$ cat src/rtl/i2c_slave_rx.sv
// ---------------------------------------------------------------------------
// i2c_slave_rx
//
// Write-only I2C slave receiver. Watches the raw SCL/SDA lines, answers its
// 7-bit address on write transfers, ACKs every data byte and packs the bytes
// big-endian into DATA_WIDTH-bit words that are handed downstream with a
// one-clock write strobe.
//
// Parameters
//   DATA_WIDTH : width of the assembled word (multiple of 8, 8..64)
//   SLAVE_ADDR : 7-bit I2C address this slave answers
//
// Ports
//   clk        : system clock, rising edge
//   rst        : asynchronous reset, active low
//   scl        : raw I2C clock line (asynchronous to clk)
//   sda_in     : raw I2C data line (asynchronous to clk)
//   sda_pull   : 1 = pull SDA low (open drain), 0 = release
//   wr         : one-clock strobe, data_out holds a complete word
//   data_out   : last assembled word, held until the next wr
//   busy       : high from an accepted address until STOP / START
//   frame_err  : one-clock pulse when a partial word is thrown away
// ---------------------------------------------------------------------------
module i2c_slave_rx #(
  parameter int         DATA_WIDTH = 32,
  parameter logic [6:0] SLAVE_ADDR = 7'h47
) (
  input  logic                  clk,
  input  logic                  rst,
  input  logic                  scl,
  input  logic                  sda_in,
  output logic                  sda_pull,
  output logic                  wr,
  output logic [DATA_WIDTH-1:0] data_out,
  output logic                  busy,
  output logic                  frame_err
);

  localparam int BYTES_PER_WORD = DATA_WIDTH / 8;
  localparam int BC_W = (BYTES_PER_WORD > 1) ? $clog2(BYTES_PER_WORD) : 1;
  localparam logic [BC_W-1:0] LAST_BYTE = BC_W'(BYTES_PER_WORD - 1);

  localparam logic [2:0] ST_IDLE     = 3'd0;
  localparam logic [2:0] ST_ADDR     = 3'd1;
  localparam logic [2:0] ST_ADDR_ACK = 3'd2;
  localparam logic [2:0] ST_DATA     = 3'd3;
  localparam logic [2:0] ST_DATA_ACK = 3'd4;
  localparam logic [2:0] ST_IGNORE   = 3'd5;

  // Line synchronisers: two flops for metastability, a third holding the
  // previous synced value so edges and START/STOP can be seen.
  logic sclMeta_q, sclSync_q, sclPrev_q;
  logic sdaMeta_q, sdaSync_q, sdaPrev_q;

  // Protocol state
  logic [2:0]            state_q,    state_d;
  logic [2:0]            bitCnt_q,   bitCnt_d;
  logic [7:0]            shiftReg_q, shiftReg_d;
  logic [BC_W-1:0]       byteCnt_q,  byteCnt_d;
  logic [DATA_WIDTH-1:0] wordBuf_q,  wordBuf_d;
  logic                  ackArmed_q, ackArmed_d;

  // Registered outputs
  logic                  sdaPull_q,  sdaPull_d;
  logic                  wr_q,       wr_d;
  logic [DATA_WIDTH-1:0] dataOut_q,  dataOut_d;
  logic                  busy_q,     busy_d;
  logic                  frameErr_q, frameErr_d;

  // Bus events derived from the synchronised lines
  logic                  sclRise, sclFall, startDet, stopDet;
  logic [7:0]            rxByte;
  logic [DATA_WIDTH-1:0] wordNext;
  logic                  partialWord;

  // Both raw lines pass through the synchroniser chain. Reset loads ones
  // so an idle (pulled-up) bus produces no edges or conditions when the
  // block comes out of reset.
  always_ff @(posedge clk or negedge rst) begin
    if (!rst) begin
      sclMeta_q <= 1'b1;
      sclSync_q <= 1'b1;
      sclPrev_q <= 1'b1;
      sdaMeta_q <= 1'b1;
      sdaSync_q <= 1'b1;
      sdaPrev_q <= 1'b1;
    end else begin
      sclMeta_q <= scl;
      sclSync_q <= sclMeta_q;
      sclPrev_q <= sclSync_q;
      sdaMeta_q <= sda_in;
      sdaSync_q <= sdaMeta_q;
      sdaPrev_q <= sdaSync_q;
    end
  end

  // Edge and bus-condition decode. A START/STOP is an SDA transition while
  // SCL is high; ordinary data only changes while SCL is low.
  assign sclRise  = sclSync_q & ~sclPrev_q;
  assign sclFall  = ~sclSync_q & sclPrev_q;
  assign startDet = sclSync_q & sdaPrev_q & ~sdaSync_q;
  assign stopDet  = sclSync_q & ~sdaPrev_q & sdaSync_q;

  // The byte as it will look once the current SDA bit is shifted in, and
  // the word buffer with that byte appended at the low end (big-endian).
  assign rxByte   = {shiftReg_q[6:0], sdaSync_q};
  assign wordNext = (wordBuf_q << 8) | DATA_WIDTH'(rxByte);

  // A word is only partially filled if at least one byte of it has been
  // received inside an accepted data phase.
  assign partialWord = ((state_q == ST_DATA) || (state_q == ST_DATA_ACK)) &&
                       (byteCnt_q != '0);

  // Next-state logic. START and STOP take priority over everything else so
  // they are honoured in every state, including the middle of an ACK bit,
  // where sda_pull drops on the same edge as the state change.
  always_comb begin
    state_d    = state_q;
    bitCnt_d   = bitCnt_q;
    shiftReg_d = shiftReg_q;
    byteCnt_d  = byteCnt_q;
    wordBuf_d  = wordBuf_q;
    ackArmed_d = ackArmed_q;
    sdaPull_d  = sdaPull_q;
    wr_d       = 1'b0;
    dataOut_d  = dataOut_q;
    busy_d     = busy_q;
    frameErr_d = 1'b0;

    if (stopDet || startDet) begin
      state_d    = stopDet ? ST_IDLE : ST_ADDR;
      bitCnt_d   = '0;
      byteCnt_d  = '0;
      ackArmed_d = 1'b0;
      sdaPull_d  = 1'b0;
      busy_d     = 1'b0;
      frameErr_d = partialWord;
    end else begin
      case (state_q)
        ST_IDLE: begin
          // Nothing but a START leaves idle; handled above.
        end

        ST_ADDR: begin
          if (sclRise) begin
            shiftReg_d = rxByte;
            if (bitCnt_q == 3'd7) begin
              bitCnt_d = '0;
              // Only a write to our own address is acknowledged.
              if ((rxByte[7:1] == SLAVE_ADDR) && !rxByte[0]) begin
                state_d = ST_ADDR_ACK;
                busy_d  = 1'b1;
              end else begin
                state_d = ST_IGNORE;
              end
            end else begin
              bitCnt_d = bitCnt_q + 3'd1;
            end
          end
        end

        ST_ADDR_ACK, ST_DATA_ACK: begin
          // First SCL fall after bit 8 starts the ACK slot, the following
          // fall (end of the ninth clock) ends it.
          if (sclFall) begin
            if (!ackArmed_q) begin
              sdaPull_d  = 1'b1;
              ackArmed_d = 1'b1;
            end else begin
              sdaPull_d  = 1'b0;
              ackArmed_d = 1'b0;
              state_d    = ST_DATA;
              bitCnt_d   = '0;
            end
          end
        end

        ST_DATA: begin
          if (sclRise) begin
            shiftReg_d = rxByte;
            if (bitCnt_q == 3'd7) begin
              bitCnt_d  = '0;
              state_d   = ST_DATA_ACK;
              wordBuf_d = wordNext;
              if (byteCnt_q == LAST_BYTE) begin
                wr_d      = 1'b1;
                dataOut_d = wordNext;
                byteCnt_d = '0;
              end else begin
                byteCnt_d = byteCnt_q + 1'b1;
              end
            end else begin
              bitCnt_d = bitCnt_q + 3'd1;
            end
          end
        end

        ST_IGNORE: begin
          // Not addressed: stay silent until START or STOP.
        end

        default: begin
          state_d = ST_IDLE;
        end
      endcase
    end
  end

  // State and output registers. Reset returns everything to an idle,
  // silent slave with an empty output word.
  always_ff @(posedge clk or negedge rst) begin
    if (!rst) begin
      state_q    <= ST_IDLE;
      bitCnt_q   <= '0;
      shiftReg_q <= '0;
      byteCnt_q  <= '0;
      wordBuf_q  <= '0;
      ackArmed_q <= 1'b0;
      sdaPull_q  <= 1'b0;
      wr_q       <= 1'b0;
      dataOut_q  <= '0;
      busy_q     <= 1'b0;
      frameErr_q <= 1'b0;
    end else begin
      state_q    <= state_d;
      bitCnt_q   <= bitCnt_d;
      shiftReg_q <= shiftReg_d;
      byteCnt_q  <= byteCnt_d;
      wordBuf_q  <= wordBuf_d;
      ackArmed_q <= ackArmed_d;
      sdaPull_q  <= sdaPull_d;
      wr_q       <= wr_d;
      dataOut_q  <= dataOut_d;
      busy_q     <= busy_d;
      frameErr_q <= frameErr_d;
    end
  end

  assign sda_pull  = sdaPull_q;
  assign wr        = wr_q;
  assign data_out  = dataOut_q;
  assign busy      = busy_q;
  assign frame_err = frameErr_q;

endmodule

$ cat config.mk
export PLATFORM = ihp-sg13g2
export DESIGN_NAME = i2c_slave_rx
export DESIGN_NICKNAME = d
export VERILOG_FILES = /design/src/rtl/i2c_slave_rx.sv
export SDC_FILE = /design/constraint.sdc
export NUM_CORES = 1
export LEC_CHECK = 0
export ABC_AREA = 1
export BUFFER_PORTS_ARGS = -buffer_cell sg13g2_buf_2
export CORE_MARGIN = 25
export CORE_UTILIZATION = 40
export CTS_CLUSTER_SIZE = 8
export DETAILED_ROUTE_END_ITERATION = 6
export PLACE_DENSITY = 0.62
export SETUP_SLACK_MARGIN = 0.5
export SKIP_LAST_GASP = 1
export SLEW_MARGIN = 20
export SYNTH_ARGS = -nofsm -noshare
export SYNTH_HDL_FRONTEND = slang
export SYNTH_SLANG_ARGS = --single-unit
$ cat constraint.sdc
create_clock -name clk -period 1.74 [get_ports clk]
set_clock_uncertainty 0.2 [all_clocks]
set_input_delay 0.174 -clock clk [delete_from_list [all_inputs] [get_ports clk]]
set_output_delay 0.174 -clock clk [all_outputs]
set_load 0.02 [all_outputs]
==> results of run 1 <==
-- layout by cell type, fill, tap and decap left out, drive strengths merged --
master       instances
a21oi                4
buf                132
dfrbpq              81
dlygate4sd3          5
inv                 61
nand2              100
nand3               13
nand4                2
nor2                18
nor2b                5
nor3                 6
o21ai               66
or2                  1
xnor2                3
-- power by group --
part           internal, uW  switching (uW)
registers              2690            54.4
logic                   247             380
clock network           719             513
total                  3660             947
-- logic make-up (layout without fill, tap and decap cells) --
logic type / Yosys count / after routing / synth area share
xor+xnor: 3 / 3 / 0.00708
flops: 81 / 81 / 0.645
buf+inv: 59 / 198 / 0.0634
simple gates: 145 / 145 / 0.181
compound gates: 70 / 70 / 0.103
-- sequential cells by signal (all words and copies together), names as in the netlist --
register / count
data_out: 32
wordBuf_q: 24
shiftReg_q: 7
bitCnt_q: 3
state_q: 3
byteCnt_q: 2
busy: 1
frame_err: 1
sclMeta_q: 1
sclPrev_q: 1
sclSync_q: 1
sdaMeta_q: 1
sdaPrev_q: 1
sdaSync_q: 1
sda_pull: 1
wr: 1
-- layer usage --
layer	routed length, um	track usage
Metal5	0	0
Metal3	4820	0.0800
Metal2	5970	0.118
Metal4	200	0
-- synth_stat cells --
| library cell | count | share of area |
|---|---|---|
| nand2_1 | 99 | 0.12 |
| dfrbpq_1 | 81 | 0.65 |
| o21ai_1 | 66 | 0.097 |
| inv_1 | 46 | 0.041 |
| nor2_1 | 18 | 0.021 |
| nand3_1 | 13 | 0.019 |
| buf_1 | 6 | 0.0071 |
| buf_4 | 6 | 0.014 |
| nor3_1 | 6 | 0.0089 |
| a21oi_1 | 4 | 0.0059 |
| nor2b_1 | 4 | 0.0059 |
| xnor2_1 | 3 | 0.0071 |
| nand4_1 | 2 | 0.0035 |
| buf_2 | 1 | 0.0015 |
| nand2_2 | 1 | 0.0018 |
| nor2b_2 | 1 | 0.0021 |
| or2_1 | 1 | 0.0015 |
-- through the flow --
stage,instance area [um2],hold slack (ns),util,power (uW),cells
final,7930,0.0838,0.532,4610,497
after global routing,7930,0.0677,0.532,4790,497
after CTS,7670,0.0886,0.514,4540,484
after detailed placement,6680,-0.0141,0.448,3230,425
after global placement,6680,-0.0160,0.448,3220,425
after floorplan,6150,-0.0164,-,3090,358
-- repair_timing --
action | CTS | global route
hold buffers | 5 | 0
endpoints found under the hold margin | 6 | 0
gates resized for setup | 52 | 32
pin swaps | 14 | 13
setup endpoints to repair | 70 | 71
setup buffers | 22 | 13
-- worst max-delay path: cells and delay by family (launching register included) --
| family | cells | cell delay, ns |
|---|---|---|
| simple gates | 4 | 0.34 |
| flops | 1 | 0.19 |
| buf+inv | 4 | 0.35 |
| compound gates | 1 | 0.09 |
-- layout make-up --
cell class | instances | area share
clock buffers | 17 | 0.0494
clock inverters | 15 | 0.0103
flip-flops and latches | 81 | 0.502
repair buffers | 120 | 0.168
inverters | 46 | 0.0325
multi-input cells | 218 | 0.238
-- path summary, 6_finish.rpt --
path / startpoint / end / cells past startpoint / slack, ns
max in group asynchronous: rst / state_q[2] / 4 / 0.57
max reg2reg: state_q[2] / data_out[5] / 9 / 0.44
min in group asynchronous: rst / wordBuf_q[2] / 2 / 0.25
max: state_q[2] / data_out[5] / 9 / 0.44
min: data_out[27] / data_out[27] / 2 / 0.08
min reg2reg: data_out[27] / data_out[27] / 2 / 0.08
==> flow_metrics.py, run 1 <==
metrics = {
    "run_status": {
        "status": "finished with violations",
        "violations": "max-fanout violations",
    },
    "synth": {
        "yosysWarnings": 1,
        "mappedNetlistNets": 362,
        "syn-cell-area_um2": 6150,
        "avgSynthCellArea_um2": 17.2,
        "synth-seq-cells": 81,
        "syn_inst": 358,
        "yosysUniqueCellTypes": 17,
        "yosysSeqAreaShare": 0.645,
    },
    "drt": {
        "first_pass_iters": 4,
        "ant_nets": 0,
        "drt_iter0_markers": 148,
        "vias": 2757,
        "wire_per_inst_um": 22.1,
        "drc": 0,
        "viasPerCell": 5.55,
        "wirelength_um": 11000,
    },
    "cts": {
        "numClockSinks": 81,
        "htree_levels": 4,
        "clkTransAtPathRegs_ns": 0.04,
        "numCtsBuffers": 17,
        "insertion_delay_ns": 0.34,
        "tritoncts": "built",
        "cts_buffer_depth": 2,
        "root_buffer": "buf_4",
    },
    "timing": {
        "timing.setup.tns_ns": 0,
        "setup_ws_ns": 0.441,
        "fin_crit_ns": 1.30,
        "slew_violations": 0,
        "drv_fanout": 1,
        "relSlewSlack": 0.902,
        "fmax_mhz": 770,
        "min_period_over_period": 0.747,
        "tightest_slew_ns": 0.246,
        "rsz0062_at_grt": "true",
        "hold_violations": 0,
        "setup_violations": 0,
    },
    "floorplan": {
        "die_w_um": 174,
        "row_count": 32,
        "core_um2": 14900,
        "start_util": 0.412,
        "die_y_um": 174,
        "io_pins": 40,
        "die-area_um2": 30300,
        "taps": 0,
    },
    "grt": {
        "grt_pass1_vias": 2798,
        "antenna_found_initial": 0,
        "grt_max_degree": 17,
        "track_usage": 0.0485,
        "overflow": 0,
        "grt_pass1_wl_um": 17100,
    },
    "final_layout": {
        "n_antenna_cell": 0,
        "synthToLayoutAreaGrowth_pct": 29.0,
        "final.fill_count": 823,
        "drive_gt1_frac": 0.258,
        "nets": 488,
        "multi_input_area_um2": 1890,
        "regArea_um2": 3980,
    },
    "setup_path": {
        "arrival_ns": 1.31,
        "end_kind": "flop",
        "path_cells": "inv_2 > nand2_2 > nor2_2 > nor2b_2 > nand4_1 > buf_2 > buf_8 > buf_16 > o21ai_1",
        "start_kind": "flop",
        "cp_data_required_time_ns": 1.75,
        "critPathMaxStageDelay_ns": 0.19,
        "crit_fanout": 8,
        "cpMaxStageDelayCell": "dfrbpq_2",
        "path_class": "reg2reg",
    },
    "placed_design": {
        "place.gp.congestion": 0.482,
        "dp_hpwl_um": 7500,
        "pre_cts_ws_ns": 0.128,
        "numPortBuffers": 39,
    },
    "flow_run": {
        "maxCapViolCount": 0,
    },
    "power": {
        "p_leak_uw": 0.487,
        "ir_worst_vdd_v": 0.00477,
        "powerDensity_nw_per_um2": 581,
    },
    "hold_path": {
        "hold_class": "reg2reg",
    },
}
Power figures use the tool's default switching activity.
==> run 2, diff against run 1 <==
- clock period: 1.74 -> 1.35 ns (I/O delays scaled with it)
==> run 2 against run 1 <==
Net effect: the run ends with negative hold slack, max-fanout violations unresolved; global-route usage up 0.74 points; non-clock buffer count increased by 63; critical path depth increased by 1; sequential power up 29%; sequential share of layout area down 6.4 points; clock-buffer cell count unchanged; largest cell class unchanged; highest routed layer unchanged.
==> flow_metrics.py, run 2 (synthesis results as in run 1) <==
metrics = {
    "setup_path": {
        "start_kind": "flop",
        "path_class": "reg2reg",
        "end_kind": "flop",
        "cp_data_required_time_ns": 1.37,
        "critPathLaunch": "sclSync_q",
        "reg2reg_from": "sclSync_q",
        "arrival_ns": 1.36,
        "crit_fanout": 6,
    },
    "power": {
        "netSwitchingFraction": 0.207,
        "clkPwrFrac": 0.260,
        "ir_worst_vdd_v": 0.00856,
        "p_sw_uw": 1250,
        "p_int_uw": 4790,
        "powerDensity_nw_per_um2": 655,
        "combPwrFrac": 0.151,
        "power_frac_seq": 0.589,
        "p_leak_uw": 0.444,
        "p_total_uw": 6040,
    },
    "cts": {
        "clkTransAtPathRegs_ns": 0.04,
        "tritoncts": "built",
        "htree_levels": 4,
        "cts_buffer_depth": 2,
        "numCtsBuffers": 17,
        "numClockSinks": 81,
        "insertion_delay_ns": 0.33,
        "root_buffer": "buf_4",
    },
    "grt": {
        "grt_max_degree": 17,
        "grt_pass1_wl_um": 19700,
        "overflow": 0,
        "track_usage": 0.0559,
        "antenna_found_initial": 0,
        "grt_pass1_vias": 3119,
    },
    "timing": {
        "min_period_over_period": 0.997,
        "rsz0062_at_grt": "true",
        "relSlewSlack": 0.899,
        "whs_ns": -0.00888,
        "tightest_slew_ns": 0.253,
        "drv_fanout": 1,
        "fmax_mhz": 743,
        "hold_violations": 2,
        "slew_violations": 0,
        "fin_crit_ns": 1.35,
        "setup_violations": 0,
    },
    "final_layout": {
        "n_antenna_cell": 0,
        "synthToLayoutAreaGrowth_pct": 50.0,
        "drive_gt1_frac": 0.341,
        "final_area_um2": 9220,
        "largest_reg_flops": 32,
        "nets": 551,
        "mostFrequentLayoutCells": "92 x buf_1, 79 x nand2_1, 73 x buf_8",
        "stdcell_count": 560,
        "utilization": 0.618,
        "mostFrequentLayoutCell": "buf_1",
    },
    "placed_design": {
        "numPortBuffers": 39,
        "place.gp.congestion": 0.484,
        "placed_area_um2": 6880,
        "dp_hpwl_um": 7510,
        "dp.cells": 431,
    },
    "run_status": {
        "status": "finished with violations",
        "violations": "negative hold slack, max-fanout violations",
    },
    "drt": {
        "first_pass_iters": 4,
        "viasPerCell": 5.42,
        "wire_per_inst_um": 21.8,
        "wirelength_um": 12200,
        "drt_iter0_markers": 230,
        "ant_nets": 0,
        "vias": 3036,
        "drc": 0,
    },
    "floorplan": {
        "core_um2": 14900,
        "die-area_um2": 30300,
        "row_count": 32,
        "taps": 0,
        "io_pins": 40,
        "start_util": 0.412,
        "die_w_um": 174,
        "die_y_um": 174,
    },
    "flow_run": {
        "maxCapViolCount": 0,
    },
    "hold_path": {
        "worstHoldStart": "sclMeta_q",
        "hold_class": "reg2reg",
    },
}
==> run 2: cell count changes in the layout (fill, tap and decap cells not counted), sizes merged <==
cell / delta
dlygate4sd3: -3
buf: +66
==> run 2: final timing paths <==
path / endpoint / slack (ns) / cells past startpoint
worst max-delay path: state_q[0] / 0.004 / 10
worst min-delay path: sclSync_q / -0.009 / 0
worst max register to register: state_q[0] / 0.004 / 10
worst min register to register: sclSync_q / -0.009 / 0
max in group asynchronous: data_out[17] / 0.63 / 4
min in group asynchronous: shiftReg_q[1] / 0.07 / 2
==> run 2: final cells by class <==
cell class,instances,area [um2]
fillers,724,5700
clock inverters,15,81.6
inverters,46,267
repair buffers,183,2510
flip-flops and latches,81,4040
clock buffers,17,392
multi-input cells,218,1930
==> run 2: power groups by stage <==
stage	logic (uW)	registers, uW	clock network (uW)
after floorplan	444	3580	0
after global placement	651	3570	0
after detailed placement	656	3580	0
after CTS	819	3560	1600
after global routing	996	3570	1700
final	911	3560	1570
==> run 2: timing repair <==
| action | in CTS | in global routing |
|---|---|---|
| hold buffers | 3 | 0 |
| setup endpoints to repair | 111 | 161 |
| gates resized for setup | 126 | 39 |
| gates cloned | 0 | 0 |
| setup buffers | 77 | 17 |
| endpoints found under the hold margin | 12 | 0 |
| pin swaps | 27 | 22 |
==> run 2: per-stage QoR <==
step | TNS, ns | worst slack, ns
2_1_floorplan | 0 | 0.143
3_3_place_gp | 0 | 0.0458
3_5_place_dp | 0 | 0.0201
4_1_cts | 0 | 0.0698
5_1_grt | -0.657 | -0.0388
6_report | 0 | 0.00350
==> run 2: layer usage <==
layer	routed length [um]	global-route usage	vias to the layer above
Metal1	-	-	1603
Metal2	6790	0.146	1343
Metal3	4900	0.0834	90
Metal4	496	0.00145	0
Metal5	0	0	-
==> run 2: worst max-delay path, stage by stage, from the launching register on <==
cell	delay (ns)
dfrbpq_2	0.22
buf_2	0.10
inv_2	0.03
nand3_1	0.15
nand2_2	0.11
nor2b_1	0.06
nand2_2	0.05
nand2_1	0.06
nor2b_1	0.11
nand2_1	0.09
nand2_1	0.05
==> run 3, diff against run 2 <==
- CORE_ASPECT_RATIO: not set -> 1.4
==> run 3 against run 2 <==
Net effect: highest routed layer unchanged; critical path depth unchanged; flip-flop and latch count unchanged; cell count decreased by 2.9%; largest cell class unchanged; the run ends with max-fanout violations unresolved.
==> flow_metrics.py, run 3 (synthesis results as in run 1) <==
metrics = {
    "placed_design": {
        "dp_hpwl_um": 7790,
        "place.gp.congestion": 0.506,
        "numPortBuffers": 39,
        "placed_area_um2": 6890,
    },
    "floorplan": {
        "die_w_um": 155,
        "row_count": 38,
        "start_util": 0.411,
        "taps": 0,
        "die-area_um2": 30400,
        "core_um2": 15000,
        "die_y_um": 197,
        "io_pins": 40,
    },
    "final_layout": {
        "utilization": 0.613,
        "synthToLayoutAreaGrowth_pct": 49.2,
        "largest_reg_flops": 32,
        "drive_gt1_frac": 0.298,
        "nets": 535,
        "final.fill_count": 736,
        "n_antenna_cell": 0,
        "mostFrequentLayoutCell": "nand2_1",
        "final_area_um2": 9170,
        "mostFrequentLayoutCells": "91 x nand2_1, 89 x buf_1, 66 x o21ai_1",
    },
    "setup_path": {
        "critPathMaxStageDelay_ns": 0.18,
        "cpMaxStageDelayCell": "dfrbpq_2",
        "arrival_ns": 1.27,
        "start_kind": "flop",
        "path_class": "reg2reg",
        "cp_data_required_time_ns": 1.33,
        "path_cells": "inv_2 > nand2_2 > nor2_2 > nor2b_2 > nand4_1 > buf_4 > buf_8 > buf_4 > nand2_1 > o21ai_1",
        "end_kind": "flop",
        "crit_fanout": 8,
        "cpMostUsedCell": "buf_4",
    },
    "run_status": {
        "status": "finished with violations",
        "violations": "max-fanout violations",
    },
    "cts": {
        "root_buffer": "buf_8",
        "numCtsBuffers": 17,
        "cts_buffer_depth": 2,
        "insertion_delay_ns": 0.30,
        "clkTransAtPathRegs_ns": 0.03,
        "numClockSinks": 81,
        "tritoncts": "built",
        "htree_levels": 4,
    },
    "timing": {
        "min_period_over_period": 0.958,
        "rsz0062_at_grt": "true",
        "slew_violations": 0,
        "timing.setup.tns_ns": 0,
        "drv_fanout": 1,
        "fmax_mhz": 773,
        "fin_crit_ns": 1.29,
        "tightest_slew_ns": 0.237,
        "relSlewSlack": 0.905,
        "hold_violations": 0,
        "setup_violations": 0,
    },
    "drt": {
        "vias": 2878,
        "first_pass_iters": 4,
        "drt_iter0_markers": 121,
        "wire_per_inst_um": 21.5,
        "wirelength_um": 11700,
        "ant_nets": 0,
        "drc": 0,
        "viasPerCell": 5.29,
    },
    "power": {
        "powerDensity_nw_per_um2": 765,
        "p_total_uw": 7010,
        "p_leak_uw": 0.450,
        "ir_worst_vdd_v": 0.0103,
    },
    "grt": {
        "track_usage": 0.0525,
        "grt_pass1_vias": 2874,
        "grt_pass1_wl_um": 18000,
        "grt_max_degree": 17,
        "antenna_found_initial": 0,
        "overflow": 0,
    },
    "flow_run": {
        "maxCapViolCount": 0,
    },
    "hold_path": {
        "hold_class": "reg2reg",
    },
}
[run 3: changes by cell type in the layout (fill, tap and decap cells not counted), sizes merged]
cell	before	now
buf	198	181
dlygate4sd2	0	1
[run 3: repair_timing]
item / in CTS / in global routing
pin swaps: 13 / 17
setup endpoints to repair: 111 / 113
setup buffers: 55 / 18
gates resized for setup: 102 / 17
endpoints found under the hold margin: 5 / 0
hold buffers: 3 / 0
[run 3: metal layers]
layer / part of all wire / wire length (um) / global-route usage / up-vias
Metal3: 0.38 / 4420 / 0.0763 / 47
Metal4: 0.023 / 272 / 0 / 0
Metal1: - / - / - / 1578
Metal2: 0.60 / 7010 / 0.141 / 1253
Metal5: 0 / 0 / 0 / -
[run 3: final cells by class]
class	count	area, um2	area share
sequential	81	4040	0.440
timing repair buffer	167	2150	0.234
multi-input combinational	218	1890	0.206
clock buffer	17	749	0.0817
inverter	46	265	0.0289
clock inverter	15	81.6	0.00890
[run 3: report_power, final]
| group | total [uW] | internal [uW] | switching, uW |
|---|---|---|---|
| Sequential | 3560 | 3480 | 74.6 |
| Clock | 2590 | 1800 | 786 |
| Combinational | 866 | 383 | 483 |
| Total | 7010 | 5670 | 1340 |
[run 3: critical path, delay by kind of cell, from the launching register on]
| kind | cells | cell delay [ns] |
|---|---|---|
| flip-flops | 1 | 0.18 |
| buffers and inverters | 4 | 0.33 |
| AND/OR/NAND/NOR | 5 | 0.42 |
| AO/OA/AOI/OAI | 1 | 0.05 |
[run 3: per-stage QoR]
step                      setup WS (ns)  hold WS, ns  instances
after floorplan                   0.143      -0.0164        358
after global placement          -0.0324      -0.0143        436
after detailed placement         -0.110      -0.0105        436
after CTS                         0.105      0.00112        526
after global routing            -0.0220      0.00785        544
final                            0.0570    0.0000574        544
[run 3: final timing paths]
check	cells after the start	startpoint	slack [ns]	end
max	10	state_q[2]	0.06	data_out[29]
min	0	sdaMeta_q	0.00006	sdaSync_q
max reg2reg	10	state_q[2]	0.06	data_out[29]
min reg2reg	0	sdaMeta_q	0.00006	sdaSync_q
max in group asynchronous	3	rst	0.68	wordBuf_q[13]
min in group asynchronous	2	rst	0.02	wordBuf_q[4]
